The PDK used here is IHP SG13G2 with a modified .lib file: the timing, capacitance and power values were changed, while the .lef, .gds and wire RC files are unchanged. All results below are for the modified .lib, and differ from what the original PDK gives.

$ cat src/rtl/ddr_rw_arbiter_if.sv
// ddr_rw_arbiter_if: request/status bus between the DDR read/write arbiter and its masters/FIFOs
interface ddr_rw_arbiter_if #(
    parameter int FIFO_CNT_W = 10
);
    logic                  addr_clr;
    logic [FIFO_CNT_W-1:0] wr_fifo_cnt;
    logic [FIFO_CNT_W-1:0] rd_fifo_space;
    logic                  wr_ready;
    logic                  wr_done;
    logic                  rd_ready;
    logic                  rd_done;
    logic                  wr_start;
    logic [29:0]           wr_addr;
    logic [7:0]            wr_len;
    logic                  rd_start;
    logic [29:0]           rd_addr;
    logic [7:0]            rd_len;
    logic                  busy;

    modport master (
        output addr_clr, wr_fifo_cnt, rd_fifo_space, wr_ready, wr_done, rd_ready, rd_done,
        input  wr_start, wr_addr, wr_len, rd_start, rd_addr, rd_len, busy
    );
    modport slave (
        input  addr_clr, wr_fifo_cnt, rd_fifo_space, wr_ready, wr_done, rd_ready, rd_done,
        output wr_start, wr_addr, wr_len, rd_start, rd_addr, rd_len, busy
    );
endinterface

$ cat src/rtl/ddr_rw_arbiter.sv
// ddr_rw_arbiter: round-robin scheduling of AXI write/read bursts over a circular DDR region
module ddr_rw_arbiter #(
    parameter int          AXI_WIDTH  = 64,
    parameter logic [7:0]  BURST_LEN  = 8'd31,
    parameter int          FIFO_CNT_W = 10,
    parameter logic [29:0] ADDR_BEGIN = 30'd0,
    parameter logic [29:0] ADDR_END   = 30'd4096
) (
    input logic           clk,
    input logic           rst,
    ddr_rw_arbiter_if.slave bus
);
    localparam int BEATS       = int'(BURST_LEN) + 1;
    localparam int BURST_BYTES = BEATS * AXI_WIDTH / 8;
    localparam int CAPACITY    = (int'(ADDR_END) - int'(ADDR_BEGIN)) / BURST_BYTES;
    localparam int PW          = $clog2(CAPACITY + 1);

    typedef enum logic [2:0] {IDLE, WR_ISSUE, WR_BUSY, RD_ISSUE, RD_BUSY} state_t;

    state_t        state, state_nxt;
    logic [PW-1:0] pending;
    logic          last_wr, wr_req, rd_req, grant_wr, grant_rd, wr_fin, rd_fin;

    // 31-bit sum so the wrap compare cannot overflow near the top of the address space
    function automatic logic [29:0] advance(input logic [29:0] a);
        logic [30:0] s;
        s = {1'b0, a} + 31'(BURST_BYTES);
        return s >= {1'b0, ADDR_END} ? ADDR_BEGIN : s[29:0];
    endfunction

    assign wr_req   = bus.wr_fifo_cnt >= FIFO_CNT_W'(BEATS) && pending < PW'(CAPACITY) && bus.wr_ready;
    assign rd_req   = bus.rd_fifo_space >= FIFO_CNT_W'(BEATS) && pending != '0 && bus.rd_ready;
    assign grant_wr = state == IDLE && !bus.addr_clr && wr_req && (!rd_req || !last_wr);
    assign grant_rd = state == IDLE && !bus.addr_clr && rd_req && !grant_wr;
    assign wr_fin   = state == WR_BUSY && bus.wr_done;
    assign rd_fin   = state == RD_BUSY && bus.rd_done;

    always_ff @(posedge clk or posedge rst) begin
        if (rst) state <= IDLE;
        else     state <= state_nxt;
    end

    always_comb begin
        state_nxt = state;
        case (state)
            IDLE:     state_nxt = grant_wr ? WR_ISSUE : grant_rd ? RD_ISSUE : IDLE;
            WR_ISSUE: state_nxt = WR_BUSY;
            WR_BUSY:  state_nxt = bus.wr_done ? IDLE : WR_BUSY;
            RD_ISSUE: state_nxt = RD_BUSY;
            RD_BUSY:  state_nxt = bus.rd_done ? IDLE : RD_BUSY;
            default:  state_nxt = IDLE;
        endcase
    end

    always_comb begin
        bus.wr_start = state == WR_ISSUE;
        bus.rd_start = state == RD_ISSUE;
        bus.busy     = state != IDLE;
        bus.wr_len   = BURST_LEN;
        bus.rd_len   = BURST_LEN;
    end

    always_ff @(posedge clk or posedge rst) begin
        if (rst) begin
            bus.wr_addr <= ADDR_BEGIN;
            bus.rd_addr <= ADDR_BEGIN;
            pending     <= '0;
            last_wr     <= 1'b0;
        end else if (state == IDLE && bus.addr_clr) begin
            bus.wr_addr <= ADDR_BEGIN;
            bus.rd_addr <= ADDR_BEGIN;
            pending     <= '0;
        end else begin
            if (grant_wr || grant_rd) last_wr <= grant_wr;
            if (wr_fin) begin
                pending     <= pending + PW'(1);
                bus.wr_addr <= advance(bus.wr_addr);
            end
            if (rd_fin) begin
                pending     <= pending - PW'(1);
                bus.rd_addr <= advance(bus.rd_addr);
            end
        end
    end
endmodule

$ cat src/flat_wrapper.sv
// flat-port wrapper written by rule: the top's interface ports become plain ports
module ddr_rw_arbiter_flat 
#(
    parameter int          AXI_WIDTH  = 64,
    parameter logic [7:0]  BURST_LEN  = 8'd31,
    parameter int          FIFO_CNT_W = 10,
    parameter logic [29:0] ADDR_BEGIN = 30'd0,
    parameter logic [29:0] ADDR_END   = 30'd4096
)
  (clk, rst, bus_addr_clr, bus_wr_fifo_cnt, bus_rd_fifo_space, bus_wr_ready, bus_wr_done, bus_rd_ready, bus_rd_done, bus_wr_start, bus_wr_addr, bus_wr_len, bus_rd_start, bus_rd_addr, bus_rd_len, bus_busy);
  ddr_rw_arbiter_if #(.FIFO_CNT_W(FIFO_CNT_W)) bus_i ();
  input logic clk;
  input logic rst;
  input wire logic [$bits(bus_i.addr_clr)-1:0] bus_addr_clr;
  input wire logic [$bits(bus_i.wr_fifo_cnt)-1:0] bus_wr_fifo_cnt;
  input wire logic [$bits(bus_i.rd_fifo_space)-1:0] bus_rd_fifo_space;
  input wire logic [$bits(bus_i.wr_ready)-1:0] bus_wr_ready;
  input wire logic [$bits(bus_i.wr_done)-1:0] bus_wr_done;
  input wire logic [$bits(bus_i.rd_ready)-1:0] bus_rd_ready;
  input wire logic [$bits(bus_i.rd_done)-1:0] bus_rd_done;
  output wire logic [$bits(bus_i.wr_start)-1:0] bus_wr_start;
  output wire logic [$bits(bus_i.wr_addr)-1:0] bus_wr_addr;
  output wire logic [$bits(bus_i.wr_len)-1:0] bus_wr_len;
  output wire logic [$bits(bus_i.rd_start)-1:0] bus_rd_start;
  output wire logic [$bits(bus_i.rd_addr)-1:0] bus_rd_addr;
  output wire logic [$bits(bus_i.rd_len)-1:0] bus_rd_len;
  output wire logic [$bits(bus_i.busy)-1:0] bus_busy;
  assign bus_i.addr_clr = bus_addr_clr;
  assign bus_i.wr_fifo_cnt = bus_wr_fifo_cnt;
  assign bus_i.rd_fifo_space = bus_rd_fifo_space;
  assign bus_i.wr_ready = bus_wr_ready;
  assign bus_i.wr_done = bus_wr_done;
  assign bus_i.rd_ready = bus_rd_ready;
  assign bus_i.rd_done = bus_rd_done;
  assign bus_wr_start = bus_i.wr_start;
  assign bus_wr_addr = bus_i.wr_addr;
  assign bus_wr_len = bus_i.wr_len;
  assign bus_rd_start = bus_i.rd_start;
  assign bus_rd_addr = bus_i.rd_addr;
  assign bus_rd_len = bus_i.rd_len;
  assign bus_busy = bus_i.busy;
  ddr_rw_arbiter #(.AXI_WIDTH(AXI_WIDTH), .BURST_LEN(BURST_LEN), .FIFO_CNT_W(FIFO_CNT_W), .ADDR_BEGIN(ADDR_BEGIN), .ADDR_END(ADDR_END)) u_core (.clk(clk), .rst(rst), .bus(bus_i));
endmodule
$ cat config.mk
export PLATFORM = ihp-sg13g2
export DESIGN_NAME = ddr_rw_arbiter_flat
export DESIGN_NICKNAME = d
export VERILOG_FILES = /design/src/rtl/ddr_rw_arbiter_if.sv /design/src/rtl/ddr_rw_arbiter.sv /design/src/flat_wrapper.sv
export SDC_FILE = /design/constraint.sdc
export NUM_CORES = 1
export LEC_CHECK = 0
export ABC_AREA = 1
export BUFFER_PORTS_ARGS = -buffer_cell sg13g2_buf_2
export CORE_MARGIN = 25
export CORE_UTILIZATION = 39
export CTS_CLUSTER_DIAMETER = 150
export CTS_CLUSTER_SIZE = 6
export DETAILED_ROUTE_END_ITERATION = 6
export LIB_FILES = /design/modified/sg13g2_stdcell_typ_1p20V_25C.lib
export PLACE_DENSITY = 0.8
export SETUP_SLACK_MARGIN = 0.2
export SLEW_MARGIN = 20
export SYNTH_ARGS = -nofsm -noshare
export SYNTH_HDL_FRONTEND = slang
export SYNTH_SLANG_ARGS = --single-unit
$ cat constraint.sdc
create_clock -name clk -period 0.99 [get_ports clk]
set_clock_uncertainty 0.2 [all_clocks]
set_input_delay 0.0495 -clock clk [delete_from_list [all_inputs] [get_ports clk]]
set_output_delay 0.0495 -clock clk [all_outputs]
set_load 0.01 [all_outputs]
$ cat ihp-sg13g2_excerpts/config.mk
# From ihp-sg13g2/config.mk (excerpt)
# The design's config.mk overrides what is set with ?=.
export DONT_USE_CELLS += \
sg13g2_lgcp_1 \
sg13g2_sighold \
sg13g2_slgcp_1 \
sg13g2_dfrbp_2
export IO_PLACER_V ?= Metal2
export IO_PLACER_H ?= Metal3
export CORE_MARGIN ?= 17.5
export PLACE_DENSITY ?= 0.65
export MIN_ROUTING_LAYER    ?= Metal2
export MAX_ROUTING_LAYER    ?= Metal5
$ cat ihp-sg13g2_excerpts/tech.lef
# From ihp-sg13g2/lef/sg13g2_tech.lef (excerpt)
LAYER Metal2
  TYPE ROUTING ;
  DIRECTION VERTICAL ;
  PITCH 0.48 ;
  WIDTH 0.20 ;
END Metal2
LAYER Metal3
  TYPE ROUTING ;
  DIRECTION HORIZONTAL ;
  PITCH 0.42 ;
  WIDTH 0.20 ;
END Metal3
LAYER Metal4
  TYPE ROUTING ;
  DIRECTION VERTICAL ;
  PITCH 0.48 ;
  WIDTH 0.20 ;
END Metal4
LAYER Metal5
  TYPE ROUTING ;
  DIRECTION HORIZONTAL ;
  PITCH 0.42 ;
  WIDTH 0.20 ;
END Metal5
# From ihp-sg13g2/lef/sg13g2_stdcell.lef (excerpt)
SITE CoreSite
  CLASS CORE ;
  SIZE 0.48 BY 3.78 ;
END CoreSite
$ cat ihp-sg13g2_excerpts/setRC.tcl
# From ihp-sg13g2/setRC.tcl (excerpt)
# Resistance in kohm and capacitance in pF, per um of wire. Final timing uses extracted values instead.
set_layer_rc -layer Metal2 -resistance 2.53519E-03 -capacitance 1.69121E-04
set_layer_rc -layer Metal3 -resistance 1.54329E-03 -capacitance 1.82832E-04
set_layer_rc -layer Metal4 -resistance 6.31424E-04 -capacitance 1.66454E-04
set_layer_rc -layer Metal5 -resistance 6.84051E-04 -capacitance 8.57431E-05
set_wire_rc -signal -resistance 2.07259E-03 -capacitance 1.73072E-04
set_wire_rc -clock -resistance 2.48603E-03 -capacitance 1.44812E-04
$ cat ihp-sg13g2_excerpts/modified/cells.lib
/* Modified .lib (not the original IHP SG13G2 values) */
/* Excerpt of the modified library that the flow read. Cells: for some kinds of gate, the type with
   the most total area after synthesis of the first run. Some cells of the worst setup path after
   synthesis of the first run are included. Delay tables are given for some arcs of that path, cut
   to the rows and columns near its slews and loads. The other tables are samples, cut to their
   first index points. Everything else is left out. */
/* /design/modified/sg13g2_stdcell_typ_1p20V_25C.lib (modified) */
library (sg13g2_stdcell_typ_1p20V_25C) {
  delay_model : table_lookup;
  capacitive_load_unit (1,pf);
  leakage_power_unit : "1pW";
  time_unit : "1ns";
  voltage_unit : "1V";
  nom_voltage : 1.2;
  power_lut_template (POWER_7x7ds1) {
    variable_1 : input_transition_time;
    variable_2 : total_output_net_capacitance;
  }
  lu_table_template (TIMING_DELAY_7x7ds1) {
    variable_1 : input_net_transition;
    variable_2 : total_output_net_capacitance;
  }
  power_lut_template (passive_POWER_7x1ds1) {
    variable_1 : input_transition_time;
  }
  cell (sg13g2_a21oi_1) {
    area : 9.072;
    cell_leakage_power : 119.056;
    pin (Y) {
      direction : "output";
      function : "!((A1*A2)+B1)";
      timing () {
        related_pin : "A1";
        timing_sense : negative_unate;
        timing_type : combinational;
        cell_rise (TIMING_DELAY_7x7ds1) {
          index_1 ("0.0186, 0.0966");
          index_2 ("0.001, 0.0234");
          values ( \
            "0.0262697, 0.100074", \
            "0.0406828, 0.118251" \
          );
        }
      }
    }
    pin (A1) {
      direction : "input";
      capacitance : 0.00298378;
    }
    pin (A2) {
      direction : "input";
      capacitance : 0.003019;
    }
    pin (B1) {
      direction : "input";
      capacitance : 0.00284951;
    }
  }
  cell (sg13g2_and2_1) {
    area : 9.072;
    pin (X) {
      direction : "output";
      function : "(A*B)";
      timing () {
        related_pin : "B";
        timing_sense : positive_unate;
        timing_type : combinational;
        cell_rise (TIMING_DELAY_7x7ds1) {
          index_1 ("0.0186, 0.0966, 0.174");
          index_2 ("0.001, 0.0234");
          values ( \
            "0.0382668, 0.0754418", \
            "0.0549623, 0.0925636", \
            "0.0663444, 0.104593" \
          );
        }
      }
    }
    pin (A) {
      direction : "input";
      capacitance : 0.00277139;
    }
    pin (B) {
      direction : "input";
      capacitance : 0.00276437;
    }
  }
  cell (sg13g2_and3_1) {
    area : 12.7008;
    cell_leakage_power : 92.3971;
    pin (X) {
      direction : "output";
      function : "(A*B*C)";
    }
    pin (A) {
      direction : "input";
      capacitance : 0.00276393;
    }
    pin (B) {
      direction : "input";
      capacitance : 0.00274071;
    }
    pin (C) {
      direction : "input";
      capacitance : 0.0027495;
    }
  }
  cell (sg13g2_buf_1) {
    area : 7.2576;
    cell_leakage_power : 150.031;
    pin (X) {
      direction : "output";
      function : "A";
      internal_power () {
        related_pin : "A";
        rise_power (POWER_7x7ds1) {
          index_1 ("0.0186, 0.0966, 0.174");
          index_2 ("0.001, 0.0234");
          values ( \
            "0.00634301, 0.00679811", \
            "0.00604179, 0.00641481", \
            "0.00608395, 0.0063576" \
          );
        }
      }
    }
    pin (A) {
      direction : "input";
      capacitance : 0.00221812;
    }
  }
  cell (sg13g2_buf_8) {
    area : 23.5872;
    pin (X) {
      direction : "output";
      function : "A";
      timing () {
        related_pin : "A";
        timing_sense : positive_unate;
        timing_type : combinational;
        cell_rise (TIMING_DELAY_7x7ds1) {
          index_1 ("0.0186, 0.0966");
          index_2 ("0.001, 0.1872, 0.312");
          values ( \
            "0.0424615, 0.0978204, 0.131159", \
            "0.0711957, 0.127448, 0.160674" \
          );
        }
      }
    }
    pin (A) {
      direction : "input";
      capacitance : 0.00839446;
    }
  }
  cell (sg13g2_dfrbpq_1) {
    area : 48.9888;
    cell_leakage_power : 469.675;
    pin (Q) {
      direction : "output";
      function : "IQ";
      timing () {
        related_pin : "CLK";
        timing_sense : non_unate;
        timing_type : rising_edge;
        cell_fall (TIMING_DELAY_7x7ds1) {
          index_1 ("0.0186, 0.0966");
          index_2 ("0.001, 0.0234");
          values ( \
            "0.129599, 0.175659", \
            "0.161191, 0.207357" \
          );
        }
      }
    }
    pin (CLK) {
      direction : "input";
      capacitance : 0.00246502;
      internal_power () {
        rise_power (passive_POWER_7x1ds1) {
          index_1 ("0.0186, 0.0966, 0.174");
          values ( \
            "0.0160179, 0.0154577, 0.015496" \
          );
        }
      }
    }
    pin (D) {
      direction : "input";
      capacitance : 0.00126346;
    }
    pin (RESET_B) {
      direction : "input";
      capacitance : 0.00452713;
    }
    ff (IQ,IQN) {
      clear : "RESET_B'";
      clocked_on : "CLK";
      next_state : "D";
    }
  }
  cell (sg13g2_inv_1) {
    area : 5.4432;
    cell_leakage_power : 70.5636;
    pin (Y) {
      direction : "output";
      function : "!(A)";
      timing () {
        related_pin : "A";
        timing_sense : negative_unate;
        timing_type : combinational;
        cell_rise (TIMING_DELAY_7x7ds1) {
          index_1 ("0.0186, 0.0966, 0.174");
          index_2 ("0.001, 0.0234");
          values ( \
            "0.0113106, 0.0466933", \
            "0.0219084, 0.0700585", \
            "0.0272026, 0.0885665" \
          );
        }
      }
    }
    pin (A) {
      direction : "input";
      capacitance : 0.00260938;
    }
  }
  cell (sg13g2_inv_2) {
    area : 7.2576;
    pin (Y) {
      direction : "output";
      function : "!(A)";
      timing () {
        related_pin : "A";
        timing_sense : negative_unate;
        timing_type : combinational;
        cell_rise (TIMING_DELAY_7x7ds1) {
          index_1 ("0.0186, 0.0966, 0.174");
          index_2 ("0.001, 0.0468, 0.078");
          values ( \
            "0.00983499, 0.0463662, 0.070152", \
            "0.0185149, 0.0696938, 0.0944333", \
            "0.0227296, 0.0880578, 0.115766" \
          );
        }
      }
    }
    pin (A) {
      direction : "input";
      capacitance : 0.00516414;
    }
  }
  cell (sg13g2_nand2_1) {
    area : 7.2576;
    cell_leakage_power : 49.5598;
    pin (Y) {
      direction : "output";
      function : "!(A*B)";
    }
    pin (A) {
      direction : "input";
      capacitance : 0.00308795;
    }
    pin (B) {
      direction : "input";
      capacitance : 0.00318659;
    }
  }
  cell (sg13g2_nand3_1) {
    area : 9.072;
    pin (Y) {
      direction : "output";
      function : "!(A*B*C)";
      timing () {
        related_pin : "C";
        timing_sense : negative_unate;
        timing_type : combinational;
        cell_fall (TIMING_DELAY_7x7ds1) {
          index_1 ("0.0186, 0.0966");
          index_2 ("0.001, 0.0234");
          values ( \
            "0.050293, 0.169411", \
            "0.0729458, 0.196911" \
          );
        }
      }
    }
    pin (A) {
      direction : "input";
      capacitance : 0.00308135;
    }
    pin (B) {
      direction : "input";
      capacitance : 0.00322015;
    }
    pin (C) {
      direction : "input";
      capacitance : 0.00318771;
    }
  }
  cell (sg13g2_nor2_1) {
    area : 7.2576;
    cell_leakage_power : 96.1913;
    pin (Y) {
      direction : "output";
      function : "!(A+B)";
      internal_power () {
        related_pin : "B";
        rise_power (POWER_7x7ds1) {
          index_1 ("0.0186, 0.0966, 0.174");
          index_2 ("0.001, 0.0234, 0.039");
          values ( \
            "0.00302731, 0.00359354, 0.00359694", \
            "0.00291426, 0.00325026, 0.0032984", \
            "0.00312309, 0.00322028, 0.00324609" \
          );
        }
      }
    }
    pin (A) {
      direction : "input";
      capacitance : 0.00270621;
    }
    pin (B) {
      direction : "input";
      capacitance : 0.00259796;
    }
  }
  cell (sg13g2_nor2b_2) {
    area : 12.7008;
    pin (Y) {
      direction : "output";
      function : "!(A+!B_N)";
      timing () {
        related_pin : "B_N";
        timing_sense : positive_unate;
        timing_type : combinational;
        cell_rise (TIMING_DELAY_7x7ds1) {
          index_1 ("0.0186, 0.0966");
          index_2 ("0.001, 0.0468, 0.078");
          values ( \
            "0.058918, 0.160487, 0.227835", \
            "0.087438, 0.189095, 0.256657" \
          );
        }
      }
    }
    pin (A) {
      direction : "input";
      capacitance : 0.00504777;
    }
    pin (B_N) {
      direction : "input";
      capacitance : 0.00238562;
    }
  }
  cell (sg13g2_tiehi) {
    area : 7.2576;
    cell_leakage_power : 39.4849;
    pin (L_HI) {
      direction : "output";
      function : "1";
    }
  }
  cell (sg13g2_xnor2_1) {
    area : 14.5152;
    cell_leakage_power : 128.546;
    pin (Y) {
      direction : "output";
      function : "!(A^B)";
      timing () {
        related_pin : "A";
        timing_sense : non_unate;
        timing_type : combinational;
        cell_rise (TIMING_DELAY_7x7ds1) {
          index_1 ("0.0186, 0.0966, 0.174");
          index_2 ("0.001, 0.0234, 0.039");
          values ( \
            "0.0271981, 0.0932075, 0.138174", \
            "0.0409689, 0.109291, 0.15444", \
            "0.0495236, 0.123184, 0.168721" \
          );
        }
      }
    }
    pin (A) {
      direction : "input";
      capacitance : 0.00477852;
    }
    pin (B) {
      direction : "input";
      capacitance : 0.00432506;
    }
  }
}
(results with the modified .lib)
== Word-level counts from Yosys, hierarchy flattened ==
Cells that the tools add are included.
Operators by class
  add/sub/neg operators: 4
  order comparisons: 5
  equal/unequal tests: 4
  muxes and demuxes: 14
  bitwise logic cells: 1
  reductions and logical operators: 25
Operators by type and width (count)
  $mux W30: 6
  $add A30 B9 Y31 const B: 2
  $ge A31 B13 Y1 const B: 2
  $ge A10 B6 Y1 const B: 2
  $mux W5: 3
  $pmux W3 S5: 1
  $logic_and A1 B1 Y1: 12
  $eq A3 B2 Y1 const B: 2
  $mux W3: 2
  $reduce_bool A3 Y1: 2
  $add A5 B1 Y5 const B: 1
  $lt A5 B5 Y1 const B: 1
  $reduce_bool A5 Y1: 1
  $sub A5 B1 Y5 const B: 1
  $logic_not A1 Y1: 4
  $mux W2: 2
  $reduce_bool A2 Y1: 2
  $eq A3 B1 Y1 const B: 1
  $eq A3 B3 Y1 const B: 1
  $logic_not A3 Y1: 1
  $logic_or A1 B1 Y1: 2
  $reduce_and A2 Y1: 1
  $not A1 Y1: 1
Word-level totals
  bits in registers: 69
  input port bits: 27
  output and inout bits: 79
  word-level logic and storage cells: 58

== Depth between registers and ports, before layout ==
Gate-level depths: netlist of the first run.
  depth after elaboration: 11
  mapped depth: 12
  gate-level depth less buffers: 12

== Worst setup path before layout of the first run ==
OpenSTA, ideal clock, no wires.
  path type: register -> register
  start: register u_core.state[1]
  end: register u_core.pending[4]
  setup time: 95 ps
  data arrival time: 662 ps
  data required time: 695 ps
  path slack: 34 ps
  stages on the path, launching flop included: 13
  buffers on the path: 1
  period minus slack after synthesis: 956 ps
  path through: dfrbpq_1 -> inv_4 -> nand3_1 -> nor2b_2 -> buf_8 -> nor2_2 -> inv_2 -> nor2_2 -> inv_4 -> nor2b_2 -> nor2_1 -> inv_1 -> and2_1
On the way
  word-level cells in the longest chain between the ends: 4
  elaborated cells on any way between the ends: 9
  classes of those cells: 2 x eq/ne; 2 x mux; 5 x reduce/logical
RTL lines
  start, declared: RTL line ddr_rw_arbiter.sv:20  | state_t state, state_nxt;
  start signal, assigned: RTL line ddr_rw_arbiter.sv:40  | else state <= state_nxt;
  $eq A3 B3 Y1: RTL line ddr_rw_arbiter.sv:36  | assign rd_fin = state == RD_BUSY && bus.rd_done;
  $logic_and A1 B1 Y1: RTL line ddr_rw_arbiter.sv:36
  $mux W5: RTL line ddr_rw_arbiter.sv:79  | if (rd_fin) begin
  $mux W5: RTL line ddr_rw_arbiter.sv:69  | end else if (state == IDLE && bus.addr_clr) begin
  end signal, assigned: RTL line ddr_rw_arbiter.sv:76  | pending <= pending + PW'(1);
  end signal, assigned: RTL line ddr_rw_arbiter.sv:80  | pending <= pending - PW'(1);
  end, declared: RTL line ddr_rw_arbiter.sv:21  | logic [PW-1:0] pending;
Several ways; a longest one is shown, not always the timed one.
A chain may end at the register's enable or synchronous reset.

== Worst setup path in the final report of the first run ==
  start: register u_core.state[0]
  end: register u_core.pending[4]
The elaborated chain is that of the path after synthesis.

== Cells and area after synthesis of the first run, for the excerpt's cell types ==
Cells by type
  dfrbpq_1: count 17, area 832.8 um^2
  buf_1: count 68, area 493.5 um^2
  nor2_1: count 18, area 130.6 um^2
  a21oi_1: count 14, area 127.0 um^2
  inv_1: count 23, area 125.2 um^2
  xnor2_1: count 3, area 43.5 um^2
  and3_1: count 3, area 38.1 um^2
  inv_2: count 4, area 29.0 um^2
  nand2_1: count 4, area 29.0 um^2
  nor2b_2: count 2, area 25.4 um^2
  buf_8: count 1, area 23.6 um^2
  nand3_1: count 2, area 18.1 um^2
  and2_1: count 1, area 9.1 um^2
  tiehi: count 1, area 7.3 um^2
  other types (13): count 33, area 348.3 um^2
  all cells: count 194, area 2280.6 um^2

== Slew, load and delay along the worst setup path after synthesis of the first run ==
OpenSTA, ideal clock, no wires.
Launch
  path type: register -> register
  launch clock arrival: 0.0000 ns
Arc by arc
  dfrbpq_1: arc CLK -> Q, edge in and out rise -> fall, slew at the input 0.0000 ns, fanout 3, load capacitance 0.0178 pF, arc delay 0.1567 ns
  inv_4: arc A -> Y, edge in and out fall -> rise, slew at the input 0.0527 ns, fanout 3, load capacitance 0.0086 pF, arc delay 0.0163 ns
  nand3_1: arc C -> Y, edge in and out rise -> fall, slew at the input 0.0125 ns, fanout 3, load capacitance 0.0174 pF, arc delay 0.1357 ns
  nor2b_2: arc A -> Y, edge in and out fall -> rise, slew at the input 0.1441 ns, fanout 1, load capacitance 0.0085 pF, arc delay 0.0636 ns
  buf_8: arc A -> X, edge in and out rise -> rise, slew at the input 0.0550 ns, fanout 10, load capacitance 0.0317 pF, arc delay 0.0651 ns
  nor2_2: arc B -> Y, edge in and out rise -> fall, slew at the input 0.0234 ns, fanout 1, load capacitance 0.0051 pF, arc delay 0.0196 ns
  inv_2: arc A -> Y, edge in and out fall -> rise, slew at the input 0.0160 ns, fanout 3, load capacitance 0.0110 pF, arc delay 0.0174 ns
  nor2_2: arc B -> Y, edge in and out rise -> fall, slew at the input 0.0161 ns, fanout 5, load capacitance 0.0239 pF, arc delay 0.0352 ns
  inv_4: arc A -> Y, edge in and out fall -> rise, slew at the input 0.0370 ns, fanout 2, load capacitance 0.0055 pF, arc delay 0.0130 ns
  nor2b_2: arc B_N -> Y, edge in and out rise -> rise, slew at the input 0.0093 ns, fanout 2, load capacitance 0.0056 pF, arc delay 0.0658 ns
  nor2_1: arc B -> Y, edge in and out rise -> fall, slew at the input 0.0316 ns, fanout 1, load capacitance 0.0026 pF, arc delay 0.0220 ns
  inv_1: arc A -> Y, edge in and out fall -> rise, slew at the input 0.0184 ns, fanout 1, load capacitance 0.0028 pF, arc delay 0.0142 ns
  and2_1: arc B -> X, edge in and out rise -> rise, slew at the input 0.0109 ns, fanout 1, load capacitance 0.0012 pF, arc delay 0.0370 ns
At the end point
  data arrival time: 0.6616 ns
  data required time: 0.6954 ns
  path slack: 0.0337 ns

(results with the modified .lib)
==> impl_summary.txt, run 1 <==
----------------------------------------------------
[Setup path]
  Arrival time at the worst endpoint ... 0.81 ns
  Most frequent CP cell ... a21oi_2
  Register-to-Register Setup Slack ... 0.02 ns
  Required arrival time at the worst endpoint ... 0.84 ns
  Reg2Reg Depth ... 11
  Origin of the critical flop-to-flop path ... u_core.state[0]
  Category of cells accounting for the largest share of critical-path delay ... simple AND/OR/NAND/NOR gates
  Reg-to-reg endpoint ... u_core.pending[4]
  Kind of launch point of the worst setup path ... register
  Bufs and invs on worst path ... 3
  Critical Path Max Stage Delay ... 0.17 ns
  Slowest cell on the critical path ... dfrbpq_2
  Crit. End Element ... register
  Type of the setup path with the least slack ... register to register
  Maximum fanout along the worst path ... 5
  Worst-path cell chain ... nor3_2 > buf_1 > a21oi_2 > inv_1 > a21oi_2 > nor2b_2 > a21oi_2 > nor2b_2 > nor2_1 > inv_1 > and2_1

[Clock tree]
  # H-tree levels ... 2
  Post-CTS Hold Buffers ... 4
  Source-to-sink clock delay at the later pin of the worst-skew pair ... 0.14 ns
  Clock root cell ... buf_4
  Number of sinks driven by the clock tree ... 17
  Number of buffers on the longest clock path ... 2
  TritonCTS clock tree ... built
  Cts bufs inserted ... 5
  Post-CTS clock slew at the launch and capture registers of the worst setup and hold paths ... 0.03 ns

[Worst hold path]
  Launch point of the worst hold path ... bus_addr_clr
  Hold Path Sink ... u_core.last_wr
  Cell depth of the worst hold path ... 5
  HP Class ... input port to register

[Synth]
  Avg Synthesized Cell Area ... 11.8 um2
  Flip-flop and latch count after synthesis ... 17
  Total of warnings raised by yosys ... 1
  Cells after Synth ... 194
  Synthesized area ... 2280 um2
  Netlist cell types ... 27
  Sequential cell area fraction in the yosys report ... 36.5%
  Flip-flop cell with the highest count after synthesis ... dfrbpq_1

[Detailed routing]
  DR vias ... 1111
  Residual DRC ... 0
  First-pass DRT Iterations ... 4
  Post-route antenna net violation count ... 0
  Drt initial violations ... 58
  Wire per inst ... 23.8 um
  Detail-routed via count per cell ... 4.24
  Wirelength, routed ... 6230 um

[Status]
  Status ... finished with violations
  Failing checks ... hold timing

[STA]
  Hold Slack ... -0.0737 ns
  Least-Margin Pin Slew ... 0.137 ns
  RSZ-0062 raised after global routing ... true
  Pins over their fanout limit ... 0
  Final cycle utilization of the critical path ... 97.8%
  Post-route minimum period ... 0.969 ns
  Max-slew violation count ... 0
  F_max ... 1030 MHz
  Final Hold Violating Endpoints ... 4
  Relative slew margins ... 94.5%
  Setup violators final ... 0
  Worst setup margin ... 0.0214 ns

[Global routing]
  Metal3 demand-to-capacity share in global routing ... 7.12%
  Number of antenna violations at the first check in global routing ... 0
  Vias in the first global route ... 1130
  Tot GR Track Use ... 5.01%
  GRT Residual Overflow ... 0
  Global-route wire length before repair ... 8370 um
  GR Layer Usage Metal2 ... 13.7%
  Most utilized layer in the global route result ... Metal2
  Metal4 Track Usage GR ... 0%
  Maximum number of pins on one net before global-route repair ... 9

[Job]
  Number of maximum-capacitance constraint violations ... 0

[Place]
  Minimum setup slack after placement ... 0.0257 ns
  Area post-placement ... 2530 um2
  Total of buffers placed on input and output ports ... 27
  GP Congestion ... 0.536
  Detailed-placement wirelength estimate ... 4760 um

[Floorplan]
  Number of standard-cell rows in the floorplan ... 19
  Taps Inserted ... 0
  Die ar. ... 16000 um2
  Die extent in x ... 126 um
  Top-Level Pins ... 106
  Area of the placeable core ... 5450 um2
  Initial Utilization ... 41.9%
  Overall die height ... 126 um

[Finish]
  Filler Cell Count ... 305
  Share of cells above drive strength 1 ... 30.9%
  Number of diodes added for antenna fixing ... 0
  Area added between synthesis and finish ... 35.5%
  Total non-filler cell area in the finished layout ... 3090 um2
  Total number of nets in the final design ... 288

[Pwr]
  Pwr per Cell Area ... 1220 nW/um2
  Leakage ... 129 nW
  Peak ir drop on the vdd network ... 7.99 mV

----------------------------------------------------
==> cells in the final DEF, fill, tap and decap left out, types with 3 or more instances in the layout <==
master          n
and3_1          3
dfrbpq_1       14
inv_1          22
nand2_2         3
nor2_1         14
dfrbpq_2        3
nor3_2          7
nor2_2          7
nor2b_1         3
inv_2           8
a21oi_1         8
xnor2_1         3
a21oi_2         7
tiehi          10
a22oi_1         3
nor2b_2         3
dlygate4sd3_1   4
buf_2          30
buf_4           7
nor3_1          6
tielo          58
buf_1          24
==> power by group <==
part	total, mW	internal (mW)	switching, mW
combinational	1.42	0.774	0.649
clock	0.380	0.217	0.163
sequential	1.97	1.81	0.158
==> cells by family (layout without fill, tap and decap cells) <==
group | after synthesis | count (layout) | synth area share, %
buf+inv | 98 | 100 | 30.4
flops | 17 | 17 | 36.5
simple gates | 53 | 53 | 21.0
compound gates | 20 | 20 | 8.91
other cells | 2 | 68 | 0.636
xor+xnor | 4 | 4 | 2.55
==> repair_timing <==
item,4_1_cts,5_1_grt
hold endpoints to repair,17,4
pin swaps,4,11
setup buffers,16,11
endpoints found under the setup margin,16,28
gates resized for setup,11,23
==> routing by layer <==
metal | up-vias | wire (um)
Metal1 | 616 | -
Metal2 | 471 | 3790
Metal4 | 4 | 53
Metal3 | 20 | 2370
Metal5 | - | 24
==> how the worst max path moves through the flow <==
| stage | start | endpoint | slack [ns] | depth (start not counted) |
|---|---|---|---|---|
| finish | u_core.state[0] | u_core.pending[4] | 0.02 | 11 |
| global route | u_core.state[0] | u_core.pending[4] | -0.05 | 11 |
| detailed placement | u_core.state[2] | u_core.pending[4] | 0.03 | 11 |
| CTS | u_core.state[1] | u_core.pending[4] | 0.05 | 10 |
| global placement | u_core.state[2] | u_core.pending[4] | 0.05 | 11 |
| floorplan | u_core.state[0] | u_core.pending[4] | 0.04 | 12 |
==> registers in the layout, indices dropped and copies added (netlist names) <==
register / count
u_core.state: 3
u_core.bus.wr_addr: 4
u_core.bus.rd_addr: 4
u_core.pending: 5
u_core.last_wr: 1
==> worst reg2reg max path: cells and delay by family (launching register included) <==
kind | cells | stage delay, ns
AND/OR/NAND/NOR | 5 | 0.29
buffers and inverters | 3 | 0.13
AO/OA/AOI/OAI | 3 | 0.09
flip-flops | 1 | 0.17
==> synth_stat cells (2+ instances only) <==
cell / count / area (um2)
nand3_1: 2 / 18.1
nor2_2: 3 / 32.7
nor2_1: 18 / 131
dfrbpq_1: 17 / 833
xnor2_1: 3 / 43.5
inv_2: 4 / 29.0
a22oi_1: 3 / 32.5
a221oi_1: 2 / 29.0
nor2b_1: 4 / 36.3
inv_4: 2 / 21.8
nor2b_2: 2 / 25.4
buf_1: 68 / 494
nand2_1: 4 / 29.0
nor3_1: 12 / 109
and3_1: 3 / 38.1
a21oi_1: 14 / 127
inv_1: 23 / 125
==> metrics by stage <==
stage / total power, mW / TNS [ns] / hold WS, ns / std cells / util [%]
floorplan: 2.66 / 0 / -0.0661 / 260 / -
global placement: 2.82 / 0 / 0.00420 / 223 / 46.4
detailed placement: 2.85 / 0 / 0.0115 / 223 / 46.4
CTS: 3.51 / 0 / -0.0930 / 251 / 53.0
global route: 3.99 / -0.233 / -0.0661 / 262 / 56.7
finish: 3.77 / 0 / -0.0737 / 262 / 56.7
==> layout make-up <==
type	instances	area, um2	area share, %
flip-flops and latches	17	838	27.1
clock buffers	5	72.6	2.35
clock inverters	3	16.3	0.528
multi-input cells	77	853	27.6
tie cells	68	494	16.0
repair buffers	63	633	20.5
inverters	29	183	5.93
(Power assumes the default switching activity.)
==> run 2: changes to the inputs <==
--- a/config.mk
+++ b/config.mk
@@ -6,14 +6,13 @@
 export NUM_CORES = 1
 export LEC_CHECK = 0
 export ABC_AREA = 1
-export BUFFER_PORTS_ARGS = -buffer_cell sg13g2_buf_2
 export CORE_MARGIN = 25
-export CORE_UTILIZATION = 39
+export CORE_UTILIZATION = 40
 export CTS_CLUSTER_DIAMETER = 150
 export CTS_CLUSTER_SIZE = 6
 export DETAILED_ROUTE_END_ITERATION = 6
+export DONT_BUFFER_PORTS = 1
 export LIB_FILES = /design/modified/sg13g2_stdcell_typ_1p20V_25C.lib
-export PLACE_DENSITY = 0.8
 export SETUP_SLACK_MARGIN = 0.2
 export SLEW_MARGIN = 20
 export SYNTH_ARGS = -nofsm -noshare
(results with the modified .lib)
==> impl_summary.txt, run 2 (synthesized netlist as in run 1, its figures left out) <==
----------------------------------------------------
[Finish]
  Area added between synthesis and finish ... 30.5%
  Commonest cells after routing, fill and taps aside ... tielo, buf_1, inv_1, nor2_1, dfrbpq_1
  Largest register FFs ... 5 (unchanged)
  Number of diodes added for antenna fixing ... 0 (unchanged)
  Most common cell after layout, fill and taps aside ... tielo
  Register area ... 838 um2 (unchanged)
  Largest register by flop count ... u_core.pending
  Total number of nets in the final design ... 273 (-5.2%)
  Largest registers ... u_core.pending: 5 flops, u_core.bus.rd_addr: 4 flops, u_core.bus.wr_addr: 4 flops
  Total non-filler cell area in the finished layout ... 2980 um2 (-3.7%)
  Area used by multi-input combinational logic ... 822 um2 (-3.6%)
  Share of cells above drive strength 1 ... 20.2% (-11 points)
  Filler Cell Count ... 301 (-1.3%)

[Detailed routing]
  Drt initial violations ... 56 (-3.4%)
  Wirelength, routed ... 5980 um (-4.1%)
  Wire per inst ... 24.2 um (+1.8%)
  Detail-routed via count per cell ... 4.41 (+4.0%)
  First-pass DRT Iterations ... 4 (unchanged)
  DR vias ... 1089 (-2.0%)
  Residual DRC ... 0 (unchanged)
  Post-route antenna net violation count ... 0 (unchanged)

[STA]
  Relative slew margins ... 93.2% (-1.3 points)
  Final cycle utilization of the critical path ... 98.7% (+0.86 points)
  RSZ-0062 raised after global routing ... true
  Aggregate negative setup slack ... 0 ns (unchanged)
  F_max ... 1020 MHz (-0.87%)
  Max-slew violation count ... 0 (unchanged)
  Worst setup margin ... 0.0129 ns (-0.00849 ns)
  Post-route minimum period ... 0.977 ns (+0.00849 ns)
  Least-Margin Pin Slew ... 0.170 ns (+0.0327 ns)
  Pins over their fanout limit ... 0 (unchanged)
  Hold Slack ... -0.0787 ns (-0.00506 ns)
  Final Hold Violating Endpoints ... 7 (+3)
  Setup violators final ... 0 (unchanged)

[Setup path]
  Type of the setup path with the least slack ... register to register
  Kind of launch point of the worst setup path ... register
  Arrival time at the worst endpoint ... 0.82 ns (about the same)
  Required arrival time at the worst endpoint ... 0.83 ns (about the same)
  Maximum fanout along the worst path ... 5 (unchanged)
  Register-to-Register Setup Slack ... 0.01 ns (about the same)
  Crit. End Element ... register

[Worst hold path]
  HP Class ... input port to register

[Floorplan]
  Die extent in x ... 126 um (-0.76%)
  Initial Utilization ... 42.4% (+0.54 points)
  Taps Inserted ... 0 (unchanged)
  Number of standard-cell rows in the floorplan ... 19 (unchanged)
  Top-Level Pins ... 106 (unchanged)
  Area of the placeable core ... 5380 um2 (-1.3%)
  Overall die height ... 126 um (-0.76%)
  Die ar. ... 15800 um2 (-1.5%)

[Pwr]
  Combinational Power Share ... 37.0% (-0.7 points)
  Switching power total ... 0.944 mW (-2.7%)
  Part of the power in the clock network ... 10.1% (about the same)
  Leakage ... 130 nW (+0.50%)
  Sw frac ... 25.2% (-0.52 points)
  Peak ir drop on the vdd network ... 6.49 mV (-19%)
  Final Power ... 3.75 mW (-0.66%)
  Pwr per Cell Area ... 1260 nW/um2 (+3.2%)
  Int Power ... 2.80 mW (about the same)
  Seq pwr share ... 53.0% (+0.8 points)

[Place]
  Detailed-placement wirelength estimate ... 4540 um (-4.5%)
  GP Congestion ... 0.525 (-2.0%)
  Minimum setup slack after placement ... 0.0442 ns (+0.0184 ns)
  Area post-placement ... 2310 um2 (-8.8%)
  Total of buffers placed on input and output ports ... 0 (-100%)

[Clock tree]
  Cts bufs inserted ... 5 (unchanged)
  Post-CTS clock slew at the launch and capture registers of the worst setup and hold paths ... 0.03 ns (about the same)
  Post-CTS Hold Buffers ... 10 (+6)
  Number of buffers on the longest clock path ... 2 (unchanged)
  # H-tree levels ... 2 (unchanged)
  TritonCTS clock tree ... built
  Clock root cell ... buf_4
  Source-to-sink clock delay at the later pin of the worst-skew pair ... 0.14 ns (about the same)
  Number of sinks driven by the clock tree ... 17 (unchanged)

[Global routing]
  Vias in the first global route ... 1119 (-0.97%)
  Number of antenna violations at the first check in global routing ... 0 (unchanged)
  Tot GR Track Use ... 5.01% (about the same)
  Global-route wire length before repair ... 8270 um (-1.3%)
  GRT Residual Overflow ... 0 (unchanged)
  Maximum number of pins on one net before global-route repair ... 9 (unchanged)

[Status]
  Status ... finished with violations
  Failing checks ... hold timing

[Job]
  Number of maximum-capacitance constraint violations ... 0 (unchanged)

----------------------------------------------------
-- run 2: per-layer routing --
layer   vias to the layer above  share of wire, %  global-route usage [%]  wire, um
Metal5                        -                 0                       0         0
Metal4                        0               3.0                       0       177
Metal3                       16                43                    7.81      2580
Metal2                      487                54                    12.8      3220
Metal1                      586                 -                       -         -
-- run 2: critical path, cell delays in order, from the launching register on --
cell,delay (ns)
dfrbpq_2,0.17
inv_4,0.02
nand3_1,0.12
buf_1,0.08
nor2b_2,0.05
buf_2,0.06
buf_8,0.06
nor2_1,0.02
inv_1,0.03
buf_1,0.05
a21oi_1,0.03
-- run 2: worst paths after layout --
kind	cells past startpoint	to	startpoint
setup / recovery	10	u_core.bus.rd_addr[8]	u_core.state[1]
hold / removal	6	u_core.last_wr	bus_addr_clr
setup reg to reg	10	u_core.bus.rd_addr[8]	u_core.state[1]
hold reg to reg	2	u_core.last_wr	u_core.last_wr
max in group asynchronous	3	u_core.state[2]	rst
min in group asynchronous	2	u_core.bus.wr_addr[9]	rst
-- run 2: timing repair --
item                                    CTS  global route
endpoints found under the setup margin   16            19
setup buffers                            13            17
resized for setup                         8            23
hold endpoints to repair                 18             6
pin swaps                                 9             7
-- run 2: area by class of cell --
cell class / instances / area share, %
flip-flops and latches: 17 / 28.2
clock buffers: 5 / 2.44
repair buffers: 48 / 18.5
multi-input cells: 77 / 27.6
inverters: 29 / 6.10
clock inverters: 3 / 0.549
tie cells: 68 / 16.6
-- run 2: through the flow --
step	hold slack [ns]	util, %	cells
floorplan	-0.0661	-	260
global placement	-0.0612	42.9	199
detailed placement	-0.0573	42.9	199
CTS	-0.112	50.3	230
global route	-0.0724	55.3	247
finish	-0.0787	55.3	247
-- run 2: power by group through the flow --
stage | Combinational [mW] | Sequential [mW] | Clock (mW)
3_3_place_gp | 0.776 | 1.98 | 0
4_1_cts | 1.03 | 1.97 | 0.384
5_1_grt | 1.52 | 2.01 | 0.424
3_5_place_dp | 0.783 | 1.98 | 0
2_1_floorplan | 0.723 | 1.94 | 0
6_report | 1.38 | 1.98 | 0.378
==> run 3: changes to the inputs <==
--- a/config.mk
+++ b/config.mk
@@ -12,6 +12,7 @@
 export CTS_CLUSTER_SIZE = 6
 export DETAILED_ROUTE_END_ITERATION = 6
 export DONT_BUFFER_PORTS = 1
+export GPL_ROUTABILITY_DRIVEN = 0
 export LIB_FILES = /design/modified/sg13g2_stdcell_typ_1p20V_25C.lib
 export SETUP_SLACK_MARGIN = 0.2
 export SLEW_MARGIN = 20
==> constraint.sdc (replaced) <==
create_clock -name clk -period 0.98 [get_ports clk]
set_clock_uncertainty 0.2 [all_clocks]
set_input_delay 0.049 -clock clk [delete_from_list [all_inputs] [get_ports clk]]
set_output_delay 0.049 -clock clk [all_outputs]
set_load 0.01 [all_outputs]
(results with the modified .lib)
==> impl_summary.txt, run 3 (synthesized netlist as in run 1, its figures left out) <==
----------------------------------------------------
[Detailed routing]
  Post-route antenna net violation count ... 0 (unchanged)
  Wirelength, routed ... 5990 um (+0.10%)
  Residual DRC ... 0 (unchanged)
  Post-route Metal2 wirelength ... 3370 um (+4.5%)
  Metal3 wire length ... 2570 um (-0.27%)
  Wire per inst ... 24.2 um (+0.10%)
  Drt initial violations ... 47 (-16%)
  Routed Metal4 length ... 44 um (-75%)
  First-pass DRT Iterations ... 4 (unchanged)
  Detail-routed via count per cell ... 4.25 (-3.7%)
  DR vias ... 1049 (-3.7%)

[Finish]
  Filler Cell Count ... 299 (-0.66%)
  Number of diodes added for antenna fixing ... 0 (unchanged)
  Largest registers ... u_core.pending: 5 flops, u_core.bus.rd_addr: 4 flops, u_core.bus.wr_addr: 4 flops
  Area added between synthesis and finish ... 30.8%
  Share of cells above drive strength 1 ... 23.1% (+2.8 points)
  Largest register by flop count ... u_core.pending
  Largest register FFs ... 5 (unchanged)
  Final instance count without filler cells ... 247 (unchanged)
  Total number of nets in the final design ... 273 (unchanged)
  Commonest cells after routing, fill and taps aside ... tielo, inv_1, buf_1, dfrbpq_1, dlygate4sd3_1
  Most common cell after layout, fill and taps aside ... tielo

[STA]
  RSZ-0062 raised after global routing ... true
  Least-Margin Pin Slew ... 0.169 ns (-0.00115 ns)
  F_max ... 1040 MHz (+1.8%)
  Max-slew violation count ... 0 (unchanged)
  Post-route minimum period ... 0.960 ns (-0.0169 ns)
  Relative slew margins ... 93.3% (about the same)
  Pins over their fanout limit ... 0 (unchanged)
  Worst setup margin ... 0.0198 ns (+0.00690 ns)
  Final cycle utilization of the critical path ... 98.0% (-0.72 points)
  Hold Slack ... -0.00958 ns (+0.0691 ns)
  Setup violators final ... 0 (unchanged)
  Final Hold Violating Endpoints ... 2 (-5)
  Aggregate negative setup slack ... 0 ns (unchanged)

[Global routing]
  Global-route wire length before repair ... 8270 um (about the same)
  Number of antenna violations at the first check in global routing ... 0 (unchanged)
  Maximum number of pins on one net before global-route repair ... 9 (unchanged)
  Tot GR Track Use ... 5.10% (+0.090 points)
  GRT Residual Overflow ... 0 (unchanged)
  Vias in the first global route ... 1125 (+0.54%)

[Clock tree]
  Cts bufs inserted ... 5 (unchanged)
  # H-tree levels ... 2 (unchanged)
  Source-to-sink clock delay at the later pin of the worst-skew pair ... 0.14 ns (about the same)
  Number of sinks driven by the clock tree ... 17 (unchanged)
  Number of buffers on the longest clock path ... 2 (unchanged)
  Post-CTS clock slew at the launch and capture registers of the worst setup and hold paths ... 0.03 ns (about the same)
  TritonCTS clock tree ... built
  Clock root cell ... buf_4

[Floorplan]
  Initial Utilization ... 42.4% (unchanged)
  Area of the placeable core ... 5380 um2 (unchanged)
  Taps Inserted ... 0 (unchanged)
  Top-Level Pins ... 106 (unchanged)
  Number of standard-cell rows in the floorplan ... 19 (unchanged)
  Die extent in x ... 126 um (unchanged)
  Overall die height ... 126 um (unchanged)
  Die ar. ... 15800 um2 (unchanged)

[Setup path]
  Origin of the critical flop-to-flop path ... u_core.state[2]
  Maximum fanout along the worst path ... 6 (+1)
  Crit. End Element ... register
  Kind of launch point of the worst setup path ... register
  Type of the setup path with the least slack ... register to register
  Reg-to-reg endpoint ... u_core.pending[2]
  Arrival time at the worst endpoint ... 0.81 ns (about the same)
  Required arrival time at the worst endpoint ... 0.83 ns (about the same)
  Reg2Reg Depth ... 9 (-1)
  Register-to-Register Setup Slack ... 0.02 ns (about the same)

[Pwr]
  Final Power ... 3.64 mW (-2.8%)
  Leakage ... 129 nW (-0.18%)
  Peak ir drop on the vdd network ... 8.78 mV (+35%)
  Pwr per Cell Area ... 1220 nW/um2 (-3.1%)

[Worst hold path]
  Launch point of the worst hold path ... bus_rd_fifo_space[8]
  Cell depth of the worst hold path ... 5 (-1)
  HP Class ... input port to register
  Hold Path Sink ... u_core.last_wr

[Status]
  Failing checks ... hold timing
  Status ... finished with violations

[Place]
  Detailed-placement wirelength estimate ... 4510 um (-0.56%)
  Post-Place Cells ... 201 (+1.0%)
  Total of buffers placed on input and output ports ... 0 (unchanged)
  Minimum setup slack after placement ... 0.0322 ns (-0.0119 ns)

[Job]
  Number of maximum-capacitance constraint violations ... 0 (unchanged)

----------------------------------------------------
==> run 3: layout make-up <==
cell class	count	area (um2)	share of cell area (%)
multi-input cells	77	856	28.7
flip-flops and latches	17	838	28.1
repair buffers	48	523	17.5
tie cells	68	494	16.5
inverters	29	183	6.14
clock buffers	5	72.6	2.43
clock inverters	3	16.3	0.547
==> run 3: per-layer routing <==
layer	share of wire, %	GRT usage (%)
Metal5	0	0
Metal4	0.74	0
Metal3	43	7.83
Metal2	56	13.2
==> run 3: report_power, final <==
part | internal (mW) | switching (mW)
Clock | 0.219 | 0.168
Combinational | 0.665 | 0.594
Sequential | 1.83 | 0.166
Total | 2.71 | 0.927
==> run 3: per-stage QoR <==
step	instance area, um2	utilization, %
after floorplan	2770	-
after global placement	2320	43.2
after detailed placement	2320	43.2
after CTS	2790	51.9
after global routing	2980	55.5
final	2980	55.5
==> run 3: worst max path at each step <==
stage	start	endpoint	slack, ns	cells after the start
final	u_core.state[2]	u_core.pending[2]	0.02	9
after global placement	u_core.state[2]	u_core.pending[4]	0.03	11
after global routing	u_core.state[2]	u_core.pending[2]	-0.03	9
after floorplan	u_core.state[0]	u_core.pending[4]	0.03	12
after detailed placement	u_core.state[2]	u_core.pending[4]	0.03	9
after CTS	u_core.state[1]	u_core.pending[2]	0.06	7
==> run 3: critical path: stages, from the launching register on <==
cell	delay, ns
dfrbpq_2	0.16
inv_2	0.02
nor3_2	0.13
nand2_2	0.10
inv_4	0.03
nor2_2	0.03
nor2_2	0.07
buf_1	0.07
a22oi_1	0.03
inv_1	0.01
==> run 3: repair_timing <==
item	4_1_cts	5_1_grt
resized for setup	16	20
hold endpoints to repair	18	0
hold buffers	13	0
setup buffers	10	15
setup endpoints to repair	16	19
cloned	0	0
pin swaps	8	11
